===== config.mk =====
export PLATFORM = ihp-sg13g2
export DESIGN_NAME = b1_calc
export DESIGN_NICKNAME = d
export VERILOG_FILES = /design/src/rtl/b1_calc.sv
export SDC_FILE = /design/constraint.sdc
export NUM_CORES = 1
export LEC_CHECK = 0
export BUFFER_PORTS_ARGS = -buffer_cell sg13g2_buf_1
export CAP_MARGIN = 10
export CORE_MARGIN = 35
export CORE_UTILIZATION = 40
export DETAILED_ROUTE_END_ITERATION = 8
export GPL_ROUTABILITY_DRIVEN = 1
export PLACE_DENSITY = 0.68
export SYNTH_ARGS = -nofsm -noshare
export SYNTH_HDL_FRONTEND = slang
export SYNTH_SLANG_ARGS = --single-unit
export TNS_END_PERCENT = 50

===== constraint.sdc =====
create_clock -name clk155 -period 1.75 [get_ports clk155]
set_clock_uncertainty 0.15 [all_clocks]
set_input_delay 0.2625 -clock clk155 [delete_from_list [all_inputs] [get_ports clk155]]
set_output_delay 0.2625 -clock clk155 [all_outputs]
set_load 0.05 [all_outputs]

===== src/rtl/b1_calc.sv =====
// Serial BIP-8 (B1) calculator for the STM-1 transmit path.
// Accumulates per-bit-position even parity over each scrambled frame and checks frame length.
module b1_calc #(
    parameter int FRAME_BITS = 19440,
    parameter int CNT_W      = 15
) (
    input  logic       clk155,
    input  logic       rst,
    input  logic       sdi,
    input  logic       sof,
    output logic [7:0] b1,
    output logic       b1_vld,
    output logic       b1_rdy,
    output logic       len_err,
    output logic [2:0] bitpos
);

    localparam logic [CNT_W-1:0] FC_MAX    = '1;
    localparam logic [CNT_W-1:0] FRAME_LEN = CNT_W'(FRAME_BITS);
    localparam logic [CNT_W-1:0] FC_ONE    = CNT_W'(1);

    logic [2:0]       p_reg;
    logic [2:0]       acc_idx;
    logic [7:0]       acc;
    logic [7:0]       acc_nxt;
    logic [CNT_W-1:0] fc;
    logic [CNT_W-1:0] fc_nxt;
    logic             locked;

    assign bitpos  = p_reg;
    assign acc_idx = 3'd7 - p_reg;

    // The sof bit already belongs to the new frame, so it seeds bit 7 of the fresh accumulator.
    always_comb begin
        acc_nxt = acc;
        if (sof) begin
            acc_nxt = {sdi, 7'b0};
        end else begin
            acc_nxt[acc_idx] = acc[acc_idx] ^ sdi;
        end
    end

    always_comb begin
        fc_nxt = fc;
        if (sof) begin
            fc_nxt = FC_ONE;
        end else if (fc != FC_MAX) begin
            fc_nxt = fc + FC_ONE;
        end
    end

    always_ff @(posedge clk155 or negedge rst) begin
        if (!rst) begin
            p_reg   <= 3'd0;
            acc     <= 8'h00;
            fc      <= '0;
            locked  <= 1'b0;
            b1      <= 8'h00;
            b1_vld  <= 1'b0;
            b1_rdy  <= 1'b0;
            len_err <= 1'b0;
        end else begin
            p_reg   <= sof ? 3'd1 : p_reg + 3'd1;
            acc     <= acc_nxt;
            fc      <= fc_nxt;
            b1_vld  <= 1'b0;
            len_err <= 1'b0;
            if (sof) begin
                locked <= 1'b1;
                // The first boundary after reset only locks; the partial frame before it is discarded.
                if (locked) begin
                    b1      <= acc;
                    b1_vld  <= 1'b1;
                    b1_rdy  <= 1'b1;
                    len_err <= (fc != FRAME_LEN);
                end
            end
        end
    end

endmodule


===== ihp-sg13g2_excerpts/config.mk =====
# Excerpt of ihp-sg13g2/config.mk
# A value set with ?= is a default, which the design's own settings replace.
export DONT_USE_CELLS += \
sg13g2_lgcp_1 \
sg13g2_sighold \
sg13g2_slgcp_1 \
sg13g2_dfrbp_2
export MIN_ROUTING_LAYER    ?= Metal2
export MAX_ROUTING_LAYER    ?= Metal5

===== ihp-sg13g2_excerpts/tech.lef =====
# Excerpt of ihp-sg13g2/lef/sg13g2_tech.lef
LAYER Metal2
  TYPE ROUTING ;
  DIRECTION VERTICAL ;
  PITCH 0.48 ;
  WIDTH 0.20 ;
END Metal2
LAYER Metal3
  TYPE ROUTING ;
  DIRECTION HORIZONTAL ;
  PITCH 0.42 ;
  WIDTH 0.20 ;
END Metal3
LAYER Metal4
  TYPE ROUTING ;
  DIRECTION VERTICAL ;
  PITCH 0.48 ;
  WIDTH 0.20 ;
END Metal4
LAYER Metal5
  TYPE ROUTING ;
  DIRECTION HORIZONTAL ;
  PITCH 0.42 ;
  WIDTH 0.20 ;
END Metal5
# Excerpt of ihp-sg13g2/lef/sg13g2_stdcell.lef
SITE CoreSite
  CLASS CORE ;
  SIZE 0.48 BY 3.78 ;
END CoreSite

===== ihp-sg13g2_excerpts/setRC.tcl =====
# Excerpt of ihp-sg13g2/setRC.tcl
# kohm/um and pF/um, for estimates until the routed wires are extracted.
set_layer_rc -layer Metal2 -resistance 2.53519E-03 -capacitance 1.69121E-04
set_layer_rc -layer Metal3 -resistance 1.54329E-03 -capacitance 1.82832E-04
set_layer_rc -layer Metal4 -resistance 6.31424E-04 -capacitance 1.66454E-04
set_layer_rc -layer Metal5 -resistance 6.84051E-04 -capacitance 8.57431E-05
set_wire_rc -signal -resistance 2.07259E-03 -capacitance 1.73072E-04
set_wire_rc -clock -resistance 2.48603E-03 -capacitance 1.44812E-04

===== ihp-sg13g2_excerpts/cells.lib =====
/* Excerpt of the cell library that the flow read, with its values unchanged. It holds, for a
   selection of cell families, the type with the most instances after synthesis (run 1). Some cells
   of the worst setup path after synthesis (run 1) are included. Delay tables are given for some
   arcs of that path, cut to the rows and columns near its slews and loads. Where several tables fit
   an arc's edges, the slowest sets its delay; tables that set no delay on this path are left out.
   Further tables are examples, with their first few index points only. Other cells, attributes and
   tables are omitted. */
/* ihp-sg13g2/lib/sg13g2_stdcell_typ_1p20V_25C.lib */
library (sg13g2_stdcell_typ_1p20V_25C) {
  delay_model : table_lookup;
  capacitive_load_unit (1,pf);
  leakage_power_unit : "1pW";
  time_unit : "1ns";
  voltage_unit : "1V";
  input_threshold_pct_fall : 50;
  input_threshold_pct_rise : 50;
  nom_temperature : 25;
  nom_voltage : 1.2;
  output_threshold_pct_fall : 50;
  output_threshold_pct_rise : 50;
  slew_lower_threshold_pct_fall : 20;
  slew_lower_threshold_pct_rise : 20;
  slew_upper_threshold_pct_fall : 80;
  slew_upper_threshold_pct_rise : 80;
  operating_conditions (sg13g2_stdcell_typ_1p20V_25C) {
    process : 1;
    temperature : 25;
    voltage : 1.2;
  }
  lu_table_template (TIMING_DELAY_7x7ds1) {
    variable_1 : input_net_transition;
    variable_2 : total_output_net_capacitance;
  }
  power_lut_template (passive_POWER_7x1ds1) {
    variable_1 : input_transition_time;
  }
  cell (sg13g2_dfrbpq_1) {
    area : 48.9888;
    cell_leakage_power : 510.516;
    pin (Q) {
      direction : "output";
      function : "IQ";
      max_capacitance : 0.3;
      timing () {
        related_pin : "CLK";
        timing_sense : non_unate;
        timing_type : rising_edge;
        cell_rise (TIMING_DELAY_7x7ds1) {
          index_1 ("0.0186, 0.0966, 0.174");
          index_2 ("0.001, 0.0234");
          values ( \
            "0.156312, 0.221556", \
            "0.193883, 0.259702", \
            "0.219552, 0.28525" \
          );
        }
      }
    }
    pin (CLK) {
      direction : "input";
      capacitance : 0.00276968;
      rise_capacitance : 0.00296935;
      fall_capacitance : 0.00253673;
      internal_power () {
        rise_power (passive_POWER_7x1ds1) {
          index_1 ("0.0186, 0.0966");
          values ( \
            "0.0110468, 0.0106605" \
          );
        }
      }
    }
    pin (D) {
      direction : "input";
      capacitance : 0.00141962;
      rise_capacitance : 0.00140953;
      fall_capacitance : 0.00142972;
    }
    pin (RESET_B) {
      direction : "input";
      capacitance : 0.00508666;
      rise_capacitance : 0.00509659;
      fall_capacitance : 0.00507838;
    }
    ff (IQ,IQN) {
      clear : "RESET_B'";
      clocked_on : "CLK";
      next_state : "D";
    }
  }
  cell (sg13g2_mux2_1) {
    area : 18.144;
    cell_leakage_power : 246.339;
    pin (X) {
      direction : "output";
      function : "(!S*A0)+(S*A1)";
      max_capacitance : 0.3;
      timing () {
        related_pin : "S";
        timing_sense : negative_unate;
        timing_type : combinational;
        when : "(A0 * !A1)";
        cell_fall (TIMING_DELAY_7x7ds1) {
          index_1 ("0.0966, 0.174");
          index_2 ("0.001, 0.0234, 0.039");
          values ( \
            "0.171992, 0.237997, 0.274246", \
            "0.193266, 0.259153, 0.295551" \
          );
        }
      }
    }
    pin (A0) {
      direction : "input";
      capacitance : 0.00278055;
      rise_capacitance : 0.00282301;
      fall_capacitance : 0.00273808;
    }
    pin (A1) {
      direction : "input";
      capacitance : 0.00288461;
      rise_capacitance : 0.0029269;
      fall_capacitance : 0.00284232;
    }
    pin (S) {
      direction : "input";
      capacitance : 0.00505031;
      rise_capacitance : 0.00509659;
      fall_capacitance : 0.00500403;
    }
  }
  cell (sg13g2_nand2b_2) {
    area : 14.5152;
    pin (Y) {
      direction : "output";
      function : "!(!A_N*B)";
      max_capacitance : 0.6;
      timing () {
        related_pin : "A_N";
        timing_sense : positive_unate;
        timing_type : combinational;
        cell_fall (TIMING_DELAY_7x7ds1) {
          index_1 ("0.0966, 0.174, 0.3294");
          index_2 ("0.001, 0.0468");
          values ( \
            "0.122387, 0.226631", \
            "0.148539, 0.254066", \
            "0.18721, 0.295218" \
          );
        }
      }
    }
    pin (A_N) {
      direction : "input";
      capacitance : 0.00219968;
      rise_capacitance : 0.00223209;
      fall_capacitance : 0.00216728;
    }
    pin (B) {
      direction : "input";
      capacitance : 0.00561566;
      rise_capacitance : 0.00570838;
      fall_capacitance : 0.00552294;
    }
  }
  cell (sg13g2_nand4_1) {
    area : 10.8864;
    pin (Y) {
      direction : "output";
      function : "!(A*B*C*D)";
      max_capacitance : 0.3;
      timing () {
        related_pin : "B";
        timing_sense : negative_unate;
        timing_type : combinational;
        cell_fall (TIMING_DELAY_7x7ds1) {
          index_1 ("0.0186, 0.0966");
          index_2 ("0.001, 0.0234");
          values ( \
            "0.0712232, 0.249198", \
            "0.0971045, 0.281225" \
          );
        }
      }
    }
    pin (A) {
      direction : "input";
      capacitance : 0.00287103;
      rise_capacitance : 0.00290247;
      fall_capacitance : 0.00283958;
    }
    pin (B) {
      direction : "input";
      capacitance : 0.00301034;
      rise_capacitance : 0.00310698;
      fall_capacitance : 0.00291369;
    }
    pin (C) {
      direction : "input";
      capacitance : 0.00302907;
      rise_capacitance : 0.00313842;
      fall_capacitance : 0.00291972;
    }
    pin (D) {
      direction : "input";
      capacitance : 0.00299934;
      rise_capacitance : 0.00312127;
      fall_capacitance : 0.00287742;
    }
  }
  cell (sg13g2_nor2_1) {
    area : 7.2576;
    cell_leakage_power : 82.9235;
    pin (Y) {
      direction : "output";
      function : "!(A+B)";
      max_capacitance : 0.3;
    }
    pin (A) {
      direction : "input";
      capacitance : 0.00304068;
      rise_capacitance : 0.00301218;
      fall_capacitance : 0.00306918;
    }
    pin (B) {
      direction : "input";
      capacitance : 0.00291906;
      rise_capacitance : 0.00299277;
      fall_capacitance : 0.00284534;
    }
  }
  cell (sg13g2_nor4_2) {
    area : 21.7728;
    pin (Y) {
      direction : "output";
      function : "!(A+B+C+D)";
      max_capacitance : 0.6;
      timing () {
        related_pin : "C";
        timing_sense : negative_unate;
        timing_type : combinational;
        cell_rise (TIMING_DELAY_7x7ds1) {
          index_1 ("0.0186, 0.0966");
          index_2 ("0.001, 0.0468, 0.078");
          values ( \
            "0.0914896, 0.366506, 0.550948", \
            "0.115165, 0.392629, 0.577629" \
          );
        }
      }
    }
    pin (A) {
      direction : "input";
      capacitance : 0.00575888;
      rise_capacitance : 0.00569235;
      fall_capacitance : 0.0058254;
    }
    pin (B) {
      direction : "input";
      capacitance : 0.00571716;
      rise_capacitance : 0.00569981;
      fall_capacitance : 0.0057345;
    }
    pin (C) {
      direction : "input";
      capacitance : 0.00567206;
      rise_capacitance : 0.00570015;
      fall_capacitance : 0.00564397;
    }
    pin (D) {
      direction : "input";
      capacitance : 0.00553397;
      rise_capacitance : 0.00571868;
      fall_capacitance : 0.00534926;
    }
  }
}

* Word-level counts from Yosys, hierarchy flattened
Index checks and enable logic that the tools add are counted.
** Word-level totals
- Register bits after elaboration :: 38
- Latch bits :: 0
- Bits in writable memories :: 0
- Memory bits (read-only) :: 0
- Input bits :: 4
- Word-level logic and storage cells :: 32
- Memories :: 0
** Cells by class
- Add/subtract/negate cells :: 3
- Multipliers :: 0
- Div/mod/pow operators :: 0
- Order comparisons :: 2
- Equality and inequality tests :: 2
- Shifts and indexed selects :: 0
- Mux-type cells :: 13
- Bitwise logic cells :: 1
- Reduce and logical (&&, ||, !) cells :: 3
** Operators with widths (number)
- 15-bit 2-to-1 mux :: 2
- 15-bit inequality test (second input constant) :: 2
- 15-bit by 1-bit adder with 15-bit output (second input constant) :: 1
- 8-bit bitwise mux :: 1
- 8-bit 2-to-1 mux :: 1
- 1-bit 2-to-1 mux :: 6
- 3-bit by 4-bit < comparator with 1-bit output (second input constant) :: 1
- 3-bit by 1-bit adder with 3-bit output (second input constant) :: 1
- 1-bit binary-select mux with 3-bit select :: 1
- 1-bit demux with 3-bit select :: 1
- 3-bit by 1-bit greater-or-equal comparator with 1-bit output (second input constant) :: 1
- 3-bit 2-to-1 mux :: 1
- 3-bit subtractor (first input constant) :: 1
- 2-bit AND reduction :: 1
- 2-bit nonzero test :: 1
- 1-bit logical AND :: 1
- 1-bit XOR :: 1

* Depth between registers and ports, before layout
Gate-level depths: netlist (run 1).
- Depth in word-level cells :: 7
- Mapped depth :: 5

* Least setup slack after synthesis (run 1)
Ideal clock, no wire load.
- Kind :: register to register
- Start :: register fc[4]
- End :: register fc[11]
- Data arrival time :: 944 ps
- Setup slack :: 534 ps
- Stages on the path, launching flop included :: 5
- Buffers on the path :: 0
- Cell sequence :: dfrbpq_1 > nand4_1 > nand2b_2 > nor4_2 > mux2_1
** Between the ends
- Longest elaborated chain between the ends :: 3
- Elaborated cells between the ends (all ways) :: 5
** RTL lines
- start: declaration :: RTL line 26 : logic [CNT_W-1:0] fc;
- start signal: assignment :: RTL line 65 : fc <= fc_nxt;
- 15-bit by 1-bit adder with 15-bit output :: RTL line 48 : fc_nxt = fc + FC_ONE;
- 15-bit 2-to-1 mux :: RTL line 47 : end else if (fc != FC_MAX) begin
- 15-bit 2-to-1 mux :: RTL line 45 : if (sof) begin
Parallel ways exist; a longest one is shown, timed or not. The select of a mux whose other input is x is not followed.
A chain may end at the register's enable or synchronous reset.

* Final worst setup path (run 1)
Ends and elaborated chain as after synthesis.

* Cells and area after synthesis (run 1), for the excerpt's cell types
** Instances and area
- dfrbpq_1 :: number 38, area of all instances 1861.6 um^2
- nor2_1 :: number 22, area of all instances 159.7 um^2
- mux2_1 :: number 12, area of all instances 217.7 um^2
- nand4_1 :: number 4, area of all instances 43.5 um^2
- nor4_2 :: number 1, area of all instances 21.8 um^2
- nand2b_2 :: number 1, area of all instances 14.5 um^2
- types not in the excerpt (20) :: number 84, area of all instances 829.2 um^2
- total :: number 162, area of all instances 3148.0 um^2

* Worst setup path after synthesis (run 1), arc by arc
Ideal clock, no wire load.
** Start of the path
- Kind :: register to register
- Clock arrival at the launching flip-flop :: 0.0000 ns
** Arcs
- dfrbpq_1 :: pins CLK->Q, edge in and out rise->rise, input slew 0.0000 ns, output load 0.0178 pF, arc delay 0.1963 ns
- nand4_1 :: pins B->Y, edge in and out rise->fall, input slew 0.0817 ns, output load 0.0163 pF, arc delay 0.2168 ns
- nand2b_2 :: pins A_N->Y, edge in and out fall->fall, input slew 0.2123 ns, output load 0.0257 pF, arc delay 0.2153 ns
- nor4_2 :: pins C->Y, edge in and out fall->rise, input slew 0.0913 ns, output load 0.0051 pF, arc delay 0.1384 ns
- mux2_1 :: pins S->X, edge in and out rise->fall, input slew 0.1104 ns, output load 0.0014 pF, arc delay 0.1770 ns
** At the end point
- Data arrival time :: 0.9438 ns
- Data required time :: 1.4782 ns
- Setup slack :: 0.5344 ns

==> results.md, run 1 <==
* Hold_ws at between 0.09 and 0.1 ns
* Cts bufs inserted at 9
* Worst-Margin Slew at around 0.28 ns
* Clock transition at the registers of the reported paths at roughly 0.040 ns
* Sink Count at 38
* Post-route insts no fill at around 200
* Die area at around 0.025 mm²
* Metal4 Use GR at 0.06814%
* List of most frequent post-synthesis cells: dfrbpq_1, nor2_1, mux2_1
* Post-cts resize count at 0
* Num rows at 22
* Routed vias at roughly 1200
* Worst R2R Path Depth at 4
* CP max stage delay at 0.28 ns
* Metal3 Use GR at between 4 and 5%
* All-Layer GR Usage at under 10%
* Post-Syn Instances at about 160
* Gr ovfl total at 0
* Port Buf Inserts at 17
* Global-route wire length before repair at ~8 mm
* Tapcell count at 0
* DR iter-0 viols at 70
* Placer's final routability congestion estimate at 0.4935
* Ant diodes at 0
* Fin crit share at ~80%
* Cell family with most CP delay: simple AND/OR/NAND/NOR gates
* Worst EP arrival at between 1 and 1.5 ns
* Placed Instances at 184
* Syn nets at about 170
* Post-DRT Antenna Nets at 0
* Drt pass-1 iters at 5
* Synth area leaders: dfrbpq_1, mux2_1, nor2_1
* Dpl cell area at between 0.003 and 0.004 mm²
* Slew Limit Headroom at around nine tenths
* Post-synthesis sequential area ratio at 59.14%
* Final Hold Fails at 0
* Crit path kind: reg2reg
* Fin nets at roughly 200
* Max Fclk at slightly above 700 MHz
* Residual DRC count at 0
* Chip Width at about 160 µm
* Initial core utilization at a little over two fifths
* Final WL at 5.039 mm
* Insertion delay to the later sink of the worst-skew pair at between 0.2 and 0.25 ns
* Max_cap viols at 0
* Largest net degree at the start of global routing at 9
* Height of the die at 158.7 µm
* Setup violators final at 0
* Synth unique cells at 26
* Slew Limit Fails at 0
* # IOs at 18
* H-tree depth at 3
* Ys Warns at 1
* Critical path's slowest cell: nand4_1
* Number of global-route vias before repair at roughly 1300
* DPL Wire Length at between 3 and 4 mm
* Initial antenna violation count at 0
* Critical Path RT at around 1.7 ns
* CTS tree: done
* Critical Path Sink Type: register
* Fraction of layout cells with a size suffix above 1 at under 10%
* CORE AREA at 0.007345 mm²
* RSZ-0062 raised after global routing: false
* Clock Path Buffers at 2
* Synth Area per Inst at approximately 20 µm²
* Lkg Pwr at 256.7 nW
* Synthesized area at 0.003148 mm²
* Max-fanout violation count at 0
* Most used routing layer in global routing: Metal2
* WP depth at 4
* Post-route cell area at approximately 0.0034 mm²
* Fin util at a little under half
* Status: complete, no violations
* Top_reg_cell synth: dfrbpq_1
* Pwr Density at approximately 500 mW/mm²
* Top-area cell type share of the netlist area at between 50 and 60%
* Largest area contributor in the netlist: dfrbpq_1
* Vias/cell at roughly 6.2
* Clock period minus worst slack at around 1.4 ns
* CTS root buf: buf_4
* VDD IR max at roughly 0.0026 V
* Metal2 usage at 6.848%
* Max FO, Critical Path at 7
* Worst Hold Depth at 3
* Most frequent cell after synthesis: dfrbpq_1
* Post-CTS Hold Buffers at 0
* WL/cell at around 26 µm
* Buf/Inv on CP at 0
* Setup_tns at 0 ns
* HP Class: in2reg
* Postcts setup bufs at 0
* CP cell instances: nand4_1 -> nand2b_2 -> nor4_2 -> mux2_1
* Worst setup SP type: register
* Area growth from synthesis to layout at 9.510%
* Yosys reg bits at 38
cells in the final DEF (no fill, tap or decap), drive strengths merged:
| master | netlist | final |
|---|---|---|
| or4 | 2 | 2 |
| nor3 | 9 | 9 |
| nand2 | 7 | 7 |
| mux2 | 12 | 12 |
| nor2 | 23 | 23 |
| a21oi | 9 | 9 |
| nor4 | 4 | 4 |
| or3 | 4 | 4 |
| buf | 6 | 37 |
| xor2 | 1 | 1 |
| dfrbpq | 38 | 38 |
| and4 | 2 | 2 |
| o21ai | 10 | 10 |
| nand3 | 3 | 3 |
| xnor2 | 6 | 6 |
| nand4 | 4 | 4 |
| nor2b | 6 | 6 |
| or2 | 2 | 2 |
| inv | 5 | 7 |
| nand2b | 9 | 9 |
worst paths after layout:
path | endpoint | slack [ns] | start
worst min-delay path | acc[7] | 0.09 | sdi
worst max register to register | fc[11] | 0.35 | fc[4]
worst min register to register | b1_rdy | 0.15 | b1_rdy
worst max-delay path | fc[11] | 0.35 | fc[4]
min in group asynchronous | fc[1] | 0.20 | rst
max in group asynchronous | b1_rdy | 0.84 | rst
kinds of logic after synthesis:
kind of cell    after synthesis  synth area share, %
xor+xnor                      7                3.228
compound gates               19                5.648
mux                          12                6.916
simple gates                 75                22.59
flops                        38                59.14
buf+inv                      11                2.478
per-stage QoR:
step	total power, mW	worst slack [ns]
6_report	1.722	0.3535
5_1_grt	1.781	0.2628
4_1_cts	1.739	0.3545
3_5_place_dp	1.358	0.3691
3_3_place_gp	1.354	0.4572
2_1_floorplan	1.315	0.5344
state kept, by name (all words and copies together), names as in the netlist:
| register | count |
|---|---|
| acc | 8 |
| b1 | 8 |
| bitpos | 3 |
| b1_rdy | 1 |
| fc | 15 |
| len_err | 1 |
| b1_vld | 1 |
| locked | 1 |
layer usage:
metal / vias to the layer above / wire (µm)
Metal5: - / 0
Metal4: 0 / 145
Metal3: 31 / 2199
Metal2: 529 / 2694
Metal1: 657 / -
worst reg2reg max path, delay by kind of cell, from the launching register on:
kind	cells	stage delay, ns
AND/OR/NAND/NOR	3	0.71
multiplexers	1	0.19
flip-flops	1	0.24
cell type report:
cell class / count / area (µm²)
timing repair buffer: 28 / 208.7
fill: 433 / 3897
clock inverter: 2 / 10.89
clock buffer: 9 / 130.6
multi-input combinational: 113 / 1208
sequential: 38 / 1862
inverter: 5 / 27.22
power by group:
| group | internal (mW) | switching [mW] |
|---|---|---|
| combinational | 0.0388 | 0.0776 |
| clock | 0.192 | 0.189 |
| sequential | 1.21 | 0.0192 |
Power figures use the tool's default switching activity.
==> run 2, diff against run 1 <==
- clock period: 1.75 -> 1.3 ns (I/O delays scaled with it)
==> run 2 against run 1 <==
Compared with the run above:
- total power grew 35%
- cell area grew 2.1%
- setup slack lost 0.29 ns
- clock-buffer cell count is the same
- worst hold slack lost 0.049 ns
- sequential share of layout area shrank 1.1 points
- routed wire length grew 4.5%
- non-clock buffer count grew 10
- critical endpoint unchanged
==> results.md, run 2 (synthesis results as in run 1) <==
* Num rows at 22 (unchanged)
* Max FO, Critical Path at 6 (-1)
* Crit path kind: reg2reg
* Gr ovfl total at 0 (unchanged)
* Status: complete, no violations
* Pwr Density at 659.6 mW/mm² (+32%)
* Worst R2R Path Depth at 4 (unchanged)
* Height of the die at 158.7 µm (unchanged)
* Worst EP arrival at 1.19 ns (-0.16 ns)
* Top reg by flops: fc
* Clk network pwr share at 21.9% (-0.2 points)
* Clock period minus worst slack at 1.235 ns (-0.1616 ns)
* Sink Count at 38 (unchanged)
* Sw power at 0.3855 mW (+35%)
* Hold_ws at 0.04274 ns (-0.04885 ns)
* HP Class: in2reg
* R2r endpoint: fc[11]
* Most used routing layer in global routing: Metal2
* Critical Path Sink Type: register
* CTS root buf: buf_4
* Drt pass-1 iters at 4 (-1)
* Largest register FFs at 15 (unchanged)
* CP startpoint: fc[4]
* Critical Path RT at 1.26 ns (-0.45 ns)
* Final WL at 5.265 mm (+4.5%)
* Chip Width at 158.7 µm (unchanged)
* Post-DRT Antenna Nets at 0 (unchanged)
* Hold Path End: acc[7]
* HP Start: sdi
* Commonest non-fill, non-tap cells in the layout: dfrbpq_1, buf_1, nor2_1, mux2_1, o21ai_1
* Insertion delay to the later sink of the worst-skew pair at 0.22 ns (about the same)
* Routed vias at 1276 (+4.8%)
* All-Layer GR Usage at 2.856% (+0.087 points)
* Slew Limit Headroom at 90.05% (+1.0 points)
* Worst setup SP type: register
* Metal3 Use GR at 4.454% (+0.041 points)
* Fraction of layout cells with a size suffix above 1 at 8.293% (-0.94 points)
* Most common cell after layout, fill and taps aside: dfrbpq_1
* DPL Wire Length at 4.067 mm (+5.5%)
* Worst-Margin Slew at 0.2495 ns (-0.02586 ns)
* Lkg Pwr at 253.7 nW (-1.2%)
* Ant diodes at 0 (unchanged)
* Overall Power at 2.320 mW (+35%)
* Area growth from synthesis to layout at 11.76%
* Fillers at 428 (-1.2%)
* CTS tree: done
* Fin nets at 209 (+5.0%)
* Setup_tns at 0 ns (unchanged)
* Final setup margin at 0.06507 ns (-0.2884 ns)
* Multi-input gate area at 0.001208 mm² (unchanged)
* Initial antenna violation count at 0 (unchanged)
* Setup WS pre-CTS at 0.06464 ns (-0.3045 ns)
* Die area at 0.02519 mm² (unchanged)
* Worst Hold Depth at 3 (unchanged)
* Switching part of the total at 16.61% (+0.045 points)
* VDD IR max at 0.003607 V (+37%)
* R2r setup slk at 0.07 ns (-0.29 ns)
* # IOs at 18 (unchanged)
* Clock transition at the registers of the reported paths at 0.04 ns (about the same)
* Number of global-route vias before repair at 1295 (+3.3%)
* DR iter-0 viols at 79 (+13%)
* Int Pwr at 1.935 mW (+35%)
* Vias/cell at 6.224 (-0.27%)
* Largest net degree at the start of global routing at 9 (unchanged)
* Worst r2r src: fc[4]
* CORE AREA at 0.007345 mm² (unchanged)
* Initial core utilization at 42.86% (unchanged)
* Port Buf Inserts at 17 (unchanged)
* Register area at 0.001862 mm² (unchanged)
* Metal4 Use GR at 0% (-0.068 points)
* Max-fanout violation count at 0 (unchanged)
* Post-CTS Hold Buffers at 0 (unchanged)
* Top flop regs: fc (15), acc (8), b1 (8)
* Max Fclk at 809.8 MHz (+13%)
* Placer's final routability congestion estimate at 0.4941 (+0.12%)
* Slew Limit Fails at 0 (unchanged)
* Setup violators final at 0 (unchanged)
* Seq pwr share at 71.1% (about the same)
* Tapcell count at 0 (unchanged)
* Clock Path Buffers at 2 (unchanged)
* Residual DRC count at 0 (unchanged)
* Final Hold Fails at 0 (unchanged)
* WL/cell at 25.68 µm (-0.61%)
* Fin crit share at 94.99% (+15 points)
* Comb pwr share at 6.9% (about the same)
* Metal2 usage at 7.257% (+0.41 points)
* RSZ-0062 raised after global routing: false
* Max_cap viols at 0 (unchanged)
* Cts bufs inserted at 9 (unchanged)
* H-tree depth at 3 (unchanged)
* Global-route wire length before repair at 8.193 mm (+2.9%)
## run 2: cell types whose count changed in the layout (fill, tap and decap cells not counted)
| cell | change |
|---|---|
| buf_1 | +11 |
| buf_2 | -1 |
## run 2: power groups by stage
stage | Clock, mW | Sequential, mW | Combinational [mW]
after floorplan | 0 | 1.71 | 0.0632
after global placement | 0 | 1.67 | 0.159
after detailed placement | 0 | 1.67 | 0.162
after CTS | 0.526 | 1.65 | 0.164
after global routing | 0.571 | 1.65 | 0.174
final | 0.509 | 1.65 | 0.160
## run 2: worst max path at each step
stage / end / slack [ns]
2_1_floorplan: fc[11] / 0.08
3_3_place_gp: fc[11] / 0.11
3_5_place_dp: fc[11] / 0.06
4_1_cts: fc[11] / 0.04
5_1_grt: fc[11] / 0.01
6_report: fc[11] / 0.07
## run 2: final cells by class
| cell class | count | share of cell area [%] |
|---|---|---|
| clock buffer | 9 | 3.713 |
| clock inverter | 2 | 0.3094 |
| inverter | 5 | 0.7736 |
| multi-input combinational | 113 | 34.35 |
| sequential | 38 | 52.91 |
| timing repair buffer | 38 | 7.942 |
## run 2: metrics by stage
| stage | cell area (µm²) | std cells | util (%) |
|---|---|---|---|
| final | 3518 | 205 | 47.90 |
| after CTS | 3495 | 202 | 47.58 |
| after global routing | 3518 | 205 | 47.90 |
| after floorplan | 3148 | 162 | - |
| after global placement | 3353 | 191 | 45.65 |
| after detailed placement | 3353 | 191 | 45.65 |
## run 2: worst max-delay path, stage by stage (launching register included)
cell and delay [ns]:
dfrbpq_1 0.24, nand4_1 0.17, nand2b_2 0.20, nor4_2 0.17
mux2_1 0.19
## run 2: per-layer routing
metal / routed length (µm) / vias to the layer above
Metal4: 78 / 0
Metal5: 0 / -
Metal2: 2911 / 580
Metal3: 2275 / 20
Metal1: - / 676
## run 2: what timing repair did
item,CTS,global route
setup buffers,0,3
endpoints found under the setup margin,0,3
resized for setup,0,1
==> run 3, diff against run 2 <==
- ABC_AREA: unset -> 1
==> run 3 against run 2 <==
Compared with the run above:
- total power is 3.8% higher
- setup slack worse by 0.059 ns
- critical path depth is 4 higher
- sequential share of layout area is 3.6 points lower
- fmax is 4.6% lower
- clock power is 11% higher
- routed wire length is 3.9% higher
- utilization is 0.46 points higher
- non-clock buffer count is 5 higher
==> results.md, run 3 <==
* Status: complete, no violations
* CTS tree: done
* Ys Warns at 1 (unchanged)
* Post-Syn Instances at 200 (+23%)
* Max FO, Critical Path at 8 (+2)
* Sink Count at 38 (unchanged)
* Initial core utilization at 41.74% (-1.1 points)
* CP max stage delay at 0.19 ns (-0.05 ns)
* Overall Power at 2.409 mW (+3.8%)
* Largest net degree at the start of global routing at 9 (unchanged)
* H-tree depth at 3 (unchanged)
* Crit path kind: reg2reg
* Largest family of logic cells by synthesized area: simple AND/OR/NAND/NOR gates
* Synth Area per Inst at 16.37 µm² (-16%)
* Max Fclk at 772.9 MHz (-4.6%)
* Critical path's slowest cell: dfrbpq_2
* VDD IR max at 0.004597 V (+27%)
* RSZ-0062 raised after global routing: true
* List of most frequent post-synthesis cells: nand2_1, dfrbpq_1, nand3_1
* Top_reg_cell synth: dfrbpq_1
* DR iter-0 viols at 40 (-49%)
* Die area at 0.02576 mm² (+2.2%)
* Compound-Gate Fraction of Synth Area at 3.766% (-1.9 points)
* Slew Limit Headroom at 90.77% (+0.72 points)
* Area growth from synthesis to layout at 15.84%
* Ant diodes at 0 (unchanged)
* Post-DRT Antenna Nets at 0 (unchanged)
* Worst Hold Depth at 2 (-1)
* Worst setup SP type: register
* Setup violators final at 0 (unchanged)
* Placer's final routability congestion estimate at 0.4595 (-7.0%)
* Post-synthesis mux area share at 4.432% (-2.5 points)
* Post-synthesis sequential area ratio at 56.84% (-2.3 points)
* Fin nets at 251 (+20%)
* Max-fanout violation count at 0 (unchanged)
* Cts bufs inserted at 9 (unchanged)
* Global-route wire length before repair at 8.402 mm (+2.6%)
* Fraction of layout cells with a size suffix above 1 at 13.89% (+5.6 points)
* Largest area contributor in the netlist: dfrbpq_1
* Critical Path Sink Type: register
* Setup WS pre-CTS at -0.04117 ns (-0.1058 ns)
* Critical Path RT at 1.26 ns (about the same)
* CTS root buf: buf_4
* Insertion delay to the later sink of the worst-skew pair at 0.23 ns (about the same)
* Worst EP arrival at 1.25 ns (+0.06 ns)
* Synth area leaders: dfrbpq_1, nand2_1, nand3_1
* Syn nets at 204 (+23%)
* Worst R2R Path Depth at 8 (+4)
* WL/cell at 21.70 µm (-15%)
* All-Layer GR Usage at 2.934% (+0.078 points)
* Top-area cell type share of the netlist area at 56.84% (-2.3 points)
* Fin crit share at 99.53% (+4.5 points)
* Worst-Margin Slew at 0.2314 ns (-0.01806 ns)
* Routed vias at 1434 (+12%)
* Port Buf Inserts at 17 (unchanged)
* Final setup margin at 0.006092 ns (-0.05897 ns)
* CP cell instances: nand2_2 -> nor3_2 -> nand4_1 -> buf_4 -> nor3_2 -> nand4_1 -> buf_4 -> nand2_1
* Final Hold Fails at 0 (unchanged)
* Clock Path Buffers at 2 (unchanged)
* Num rows at 23 (+4.5%)
* Largest register FFs at 15 (unchanged)
* XOR/XNOR Fraction of Synth Area at 0% (-3.2 points)
* DPL Wire Length at 4.232 mm (+4.1%)
* Most frequent cell after synthesis: nand2_1
* Sw power at 0.4192 mW (+8.7%)
* Max_cap viols at 0 (unchanged)
* CORE AREA at 0.007845 mm² (+6.8%)
* Pwr Density at 635.0 mW/mm² (-3.7%)
* Fin util at 48.36% (+0.46 points)
* HP Class: in2reg
* Switching part of the total at 17.40% (+0.79 points)
* WP depth at 8 (+4)
* Fillers at 464 (+8.4%)
* Simple-Gate Fraction of Synth Area at 29.53% (+6.9 points)
* Commonest non-fill, non-tap cells in the layout: buf_1, nand2_1, dfrbpq_1, inv_1, nand3_1
* Residual DRC count at 0 (unchanged)
* Lkg Pwr at 268.5 nW (+5.8%)
* Final WL at 5.469 mm (+3.9%)
* Yosys reg bits at 38 (unchanged)
* Clk network pwr share at 23.5% (+1.6 points)
* Seq pwr share at 68.6% (-2.5 points)
* Top flop regs: fc (15), acc (8), b1 (8)
* Comb pwr share at 7.9% (+1.0 points)
* Gr ovfl total at 0 (unchanged)
* # IOs at 18 (unchanged)
* Setup_tns at 0 ns (unchanged)
* Number of global-route vias before repair at 1401 (+8.2%)
* Synth unique cells at 21 (-19%)
* Height of the die at 160.5 µm (+1.1%)
* Clock period minus worst slack at 1.294 ns (+0.05897 ns)
* Top reg by flops: fc
* Tapcell count at 0 (unchanged)
* Int Pwr at 1.990 mW (+2.8%)
* Clock transition at the registers of the reported paths at 0.04 ns (about the same)
* Vias/cell at 5.690 (-8.6%)
* Initial antenna violation count at 0 (unchanged)
* Slew Limit Fails at 0 (unchanged)
* Chip Width at 160.5 µm (+1.1%)
* Synthesized area at 0.003275 mm² (+4.0%)
* Most common cell after layout, fill and taps aside: buf_1
* Cell family with most CP delay: simple AND/OR/NAND/NOR gates
* Drt pass-1 iters at 4 (unchanged)
* Buf/Inv on CP at 2 (+2)
==> run 3: cell types whose count changed after synthesis, sizes merged, moves of 5 or more <==
cell | previous run | this run
o21ai | 10 | 5
nor2b | 6 | 0
nand2 | 7 | 44
xnor2 | 6 | 0
nand3 | 3 | 21
inv | 5 | 21
nand3b | 0 | 7
==> run 3: logic make-up after synthesis <==
family / after synthesis
multiplexers: 8
buffers and inverters: 28
flip-flops: 38
AND/OR/NAND/NOR: 113
AO/OA/AOI/OAI: 13
==> run 3: what timing repair did <==
item,in CTS,in global routing
setup buffers,1,3
hold buffers,0,0
gates resized for setup,2,11
endpoints found under the setup margin,8,22
pin swaps,0,4
==> run 3: final cells by class <==
type                       count  area [µm²]  share of cell area (%)
multi-input combinational    134        1265                   33.33
clock buffer                  14       166.9                   4.400
clock inverter                 2       10.89                  0.2869
timing repair buffer          43       362.9                   9.565
sequential                    38        1872                   49.35
inverter                      21       116.1                   3.061
==> run 3: worst register-to-register path: stages, from the launching register on <==
cell,delay [ns]
dfrbpq_2,0.19
nand2_2,0.06
nor3_2,0.11
nand4_1,0.13
buf_4,0.11
nor3_2,0.11
nand4_1,0.14
buf_4,0.14
nand2_1,0.04
==> run 3: power groups by stage <==
stage | logic (mW) | registers (mW) | clock network (mW)
global route | 0.208 | 1.65 | 0.630
finish | 0.191 | 1.65 | 0.567
CTS | 0.193 | 1.65 | 0.584
detailed placement | 0.192 | 1.67 | 0
floorplan | 0.0828 | 1.70 | 0
global placement | 0.190 | 1.67 | 0
==> run 3: path summary, 6_finish.rpt <==
check,from,endpoint,slack [ns]
setup reg to reg,fc[1],fc[10],0.006
setup / recovery,fc[1],fc[10],0.006
hold / removal,sof,bitpos[2],0.03
min in group asynchronous,rst,b1_rdy,0.16
max in group asynchronous,rst,b1_vld,0.65
hold reg to reg,locked,locked,0.13
==> run 3: metal layers <==
layer	wire [µm]	global-route usage, %	share of wire, %
Metal2	3076	6.944	56
Metal3	2350	4.977	43
Metal4	42	0	0.77
Metal5	0	0	0
==> run 3: metrics by stage <==
step	cells	instance area (µm²)	hold slack, ns
after floorplan	200	3279	0.1131
after global placement	233	3551	0.1237
after detailed placement	233	3551	0.1240
after CTS	250	3741	0.02186
after global routing	252	3794	0.006263
final	252	3794	0.02920
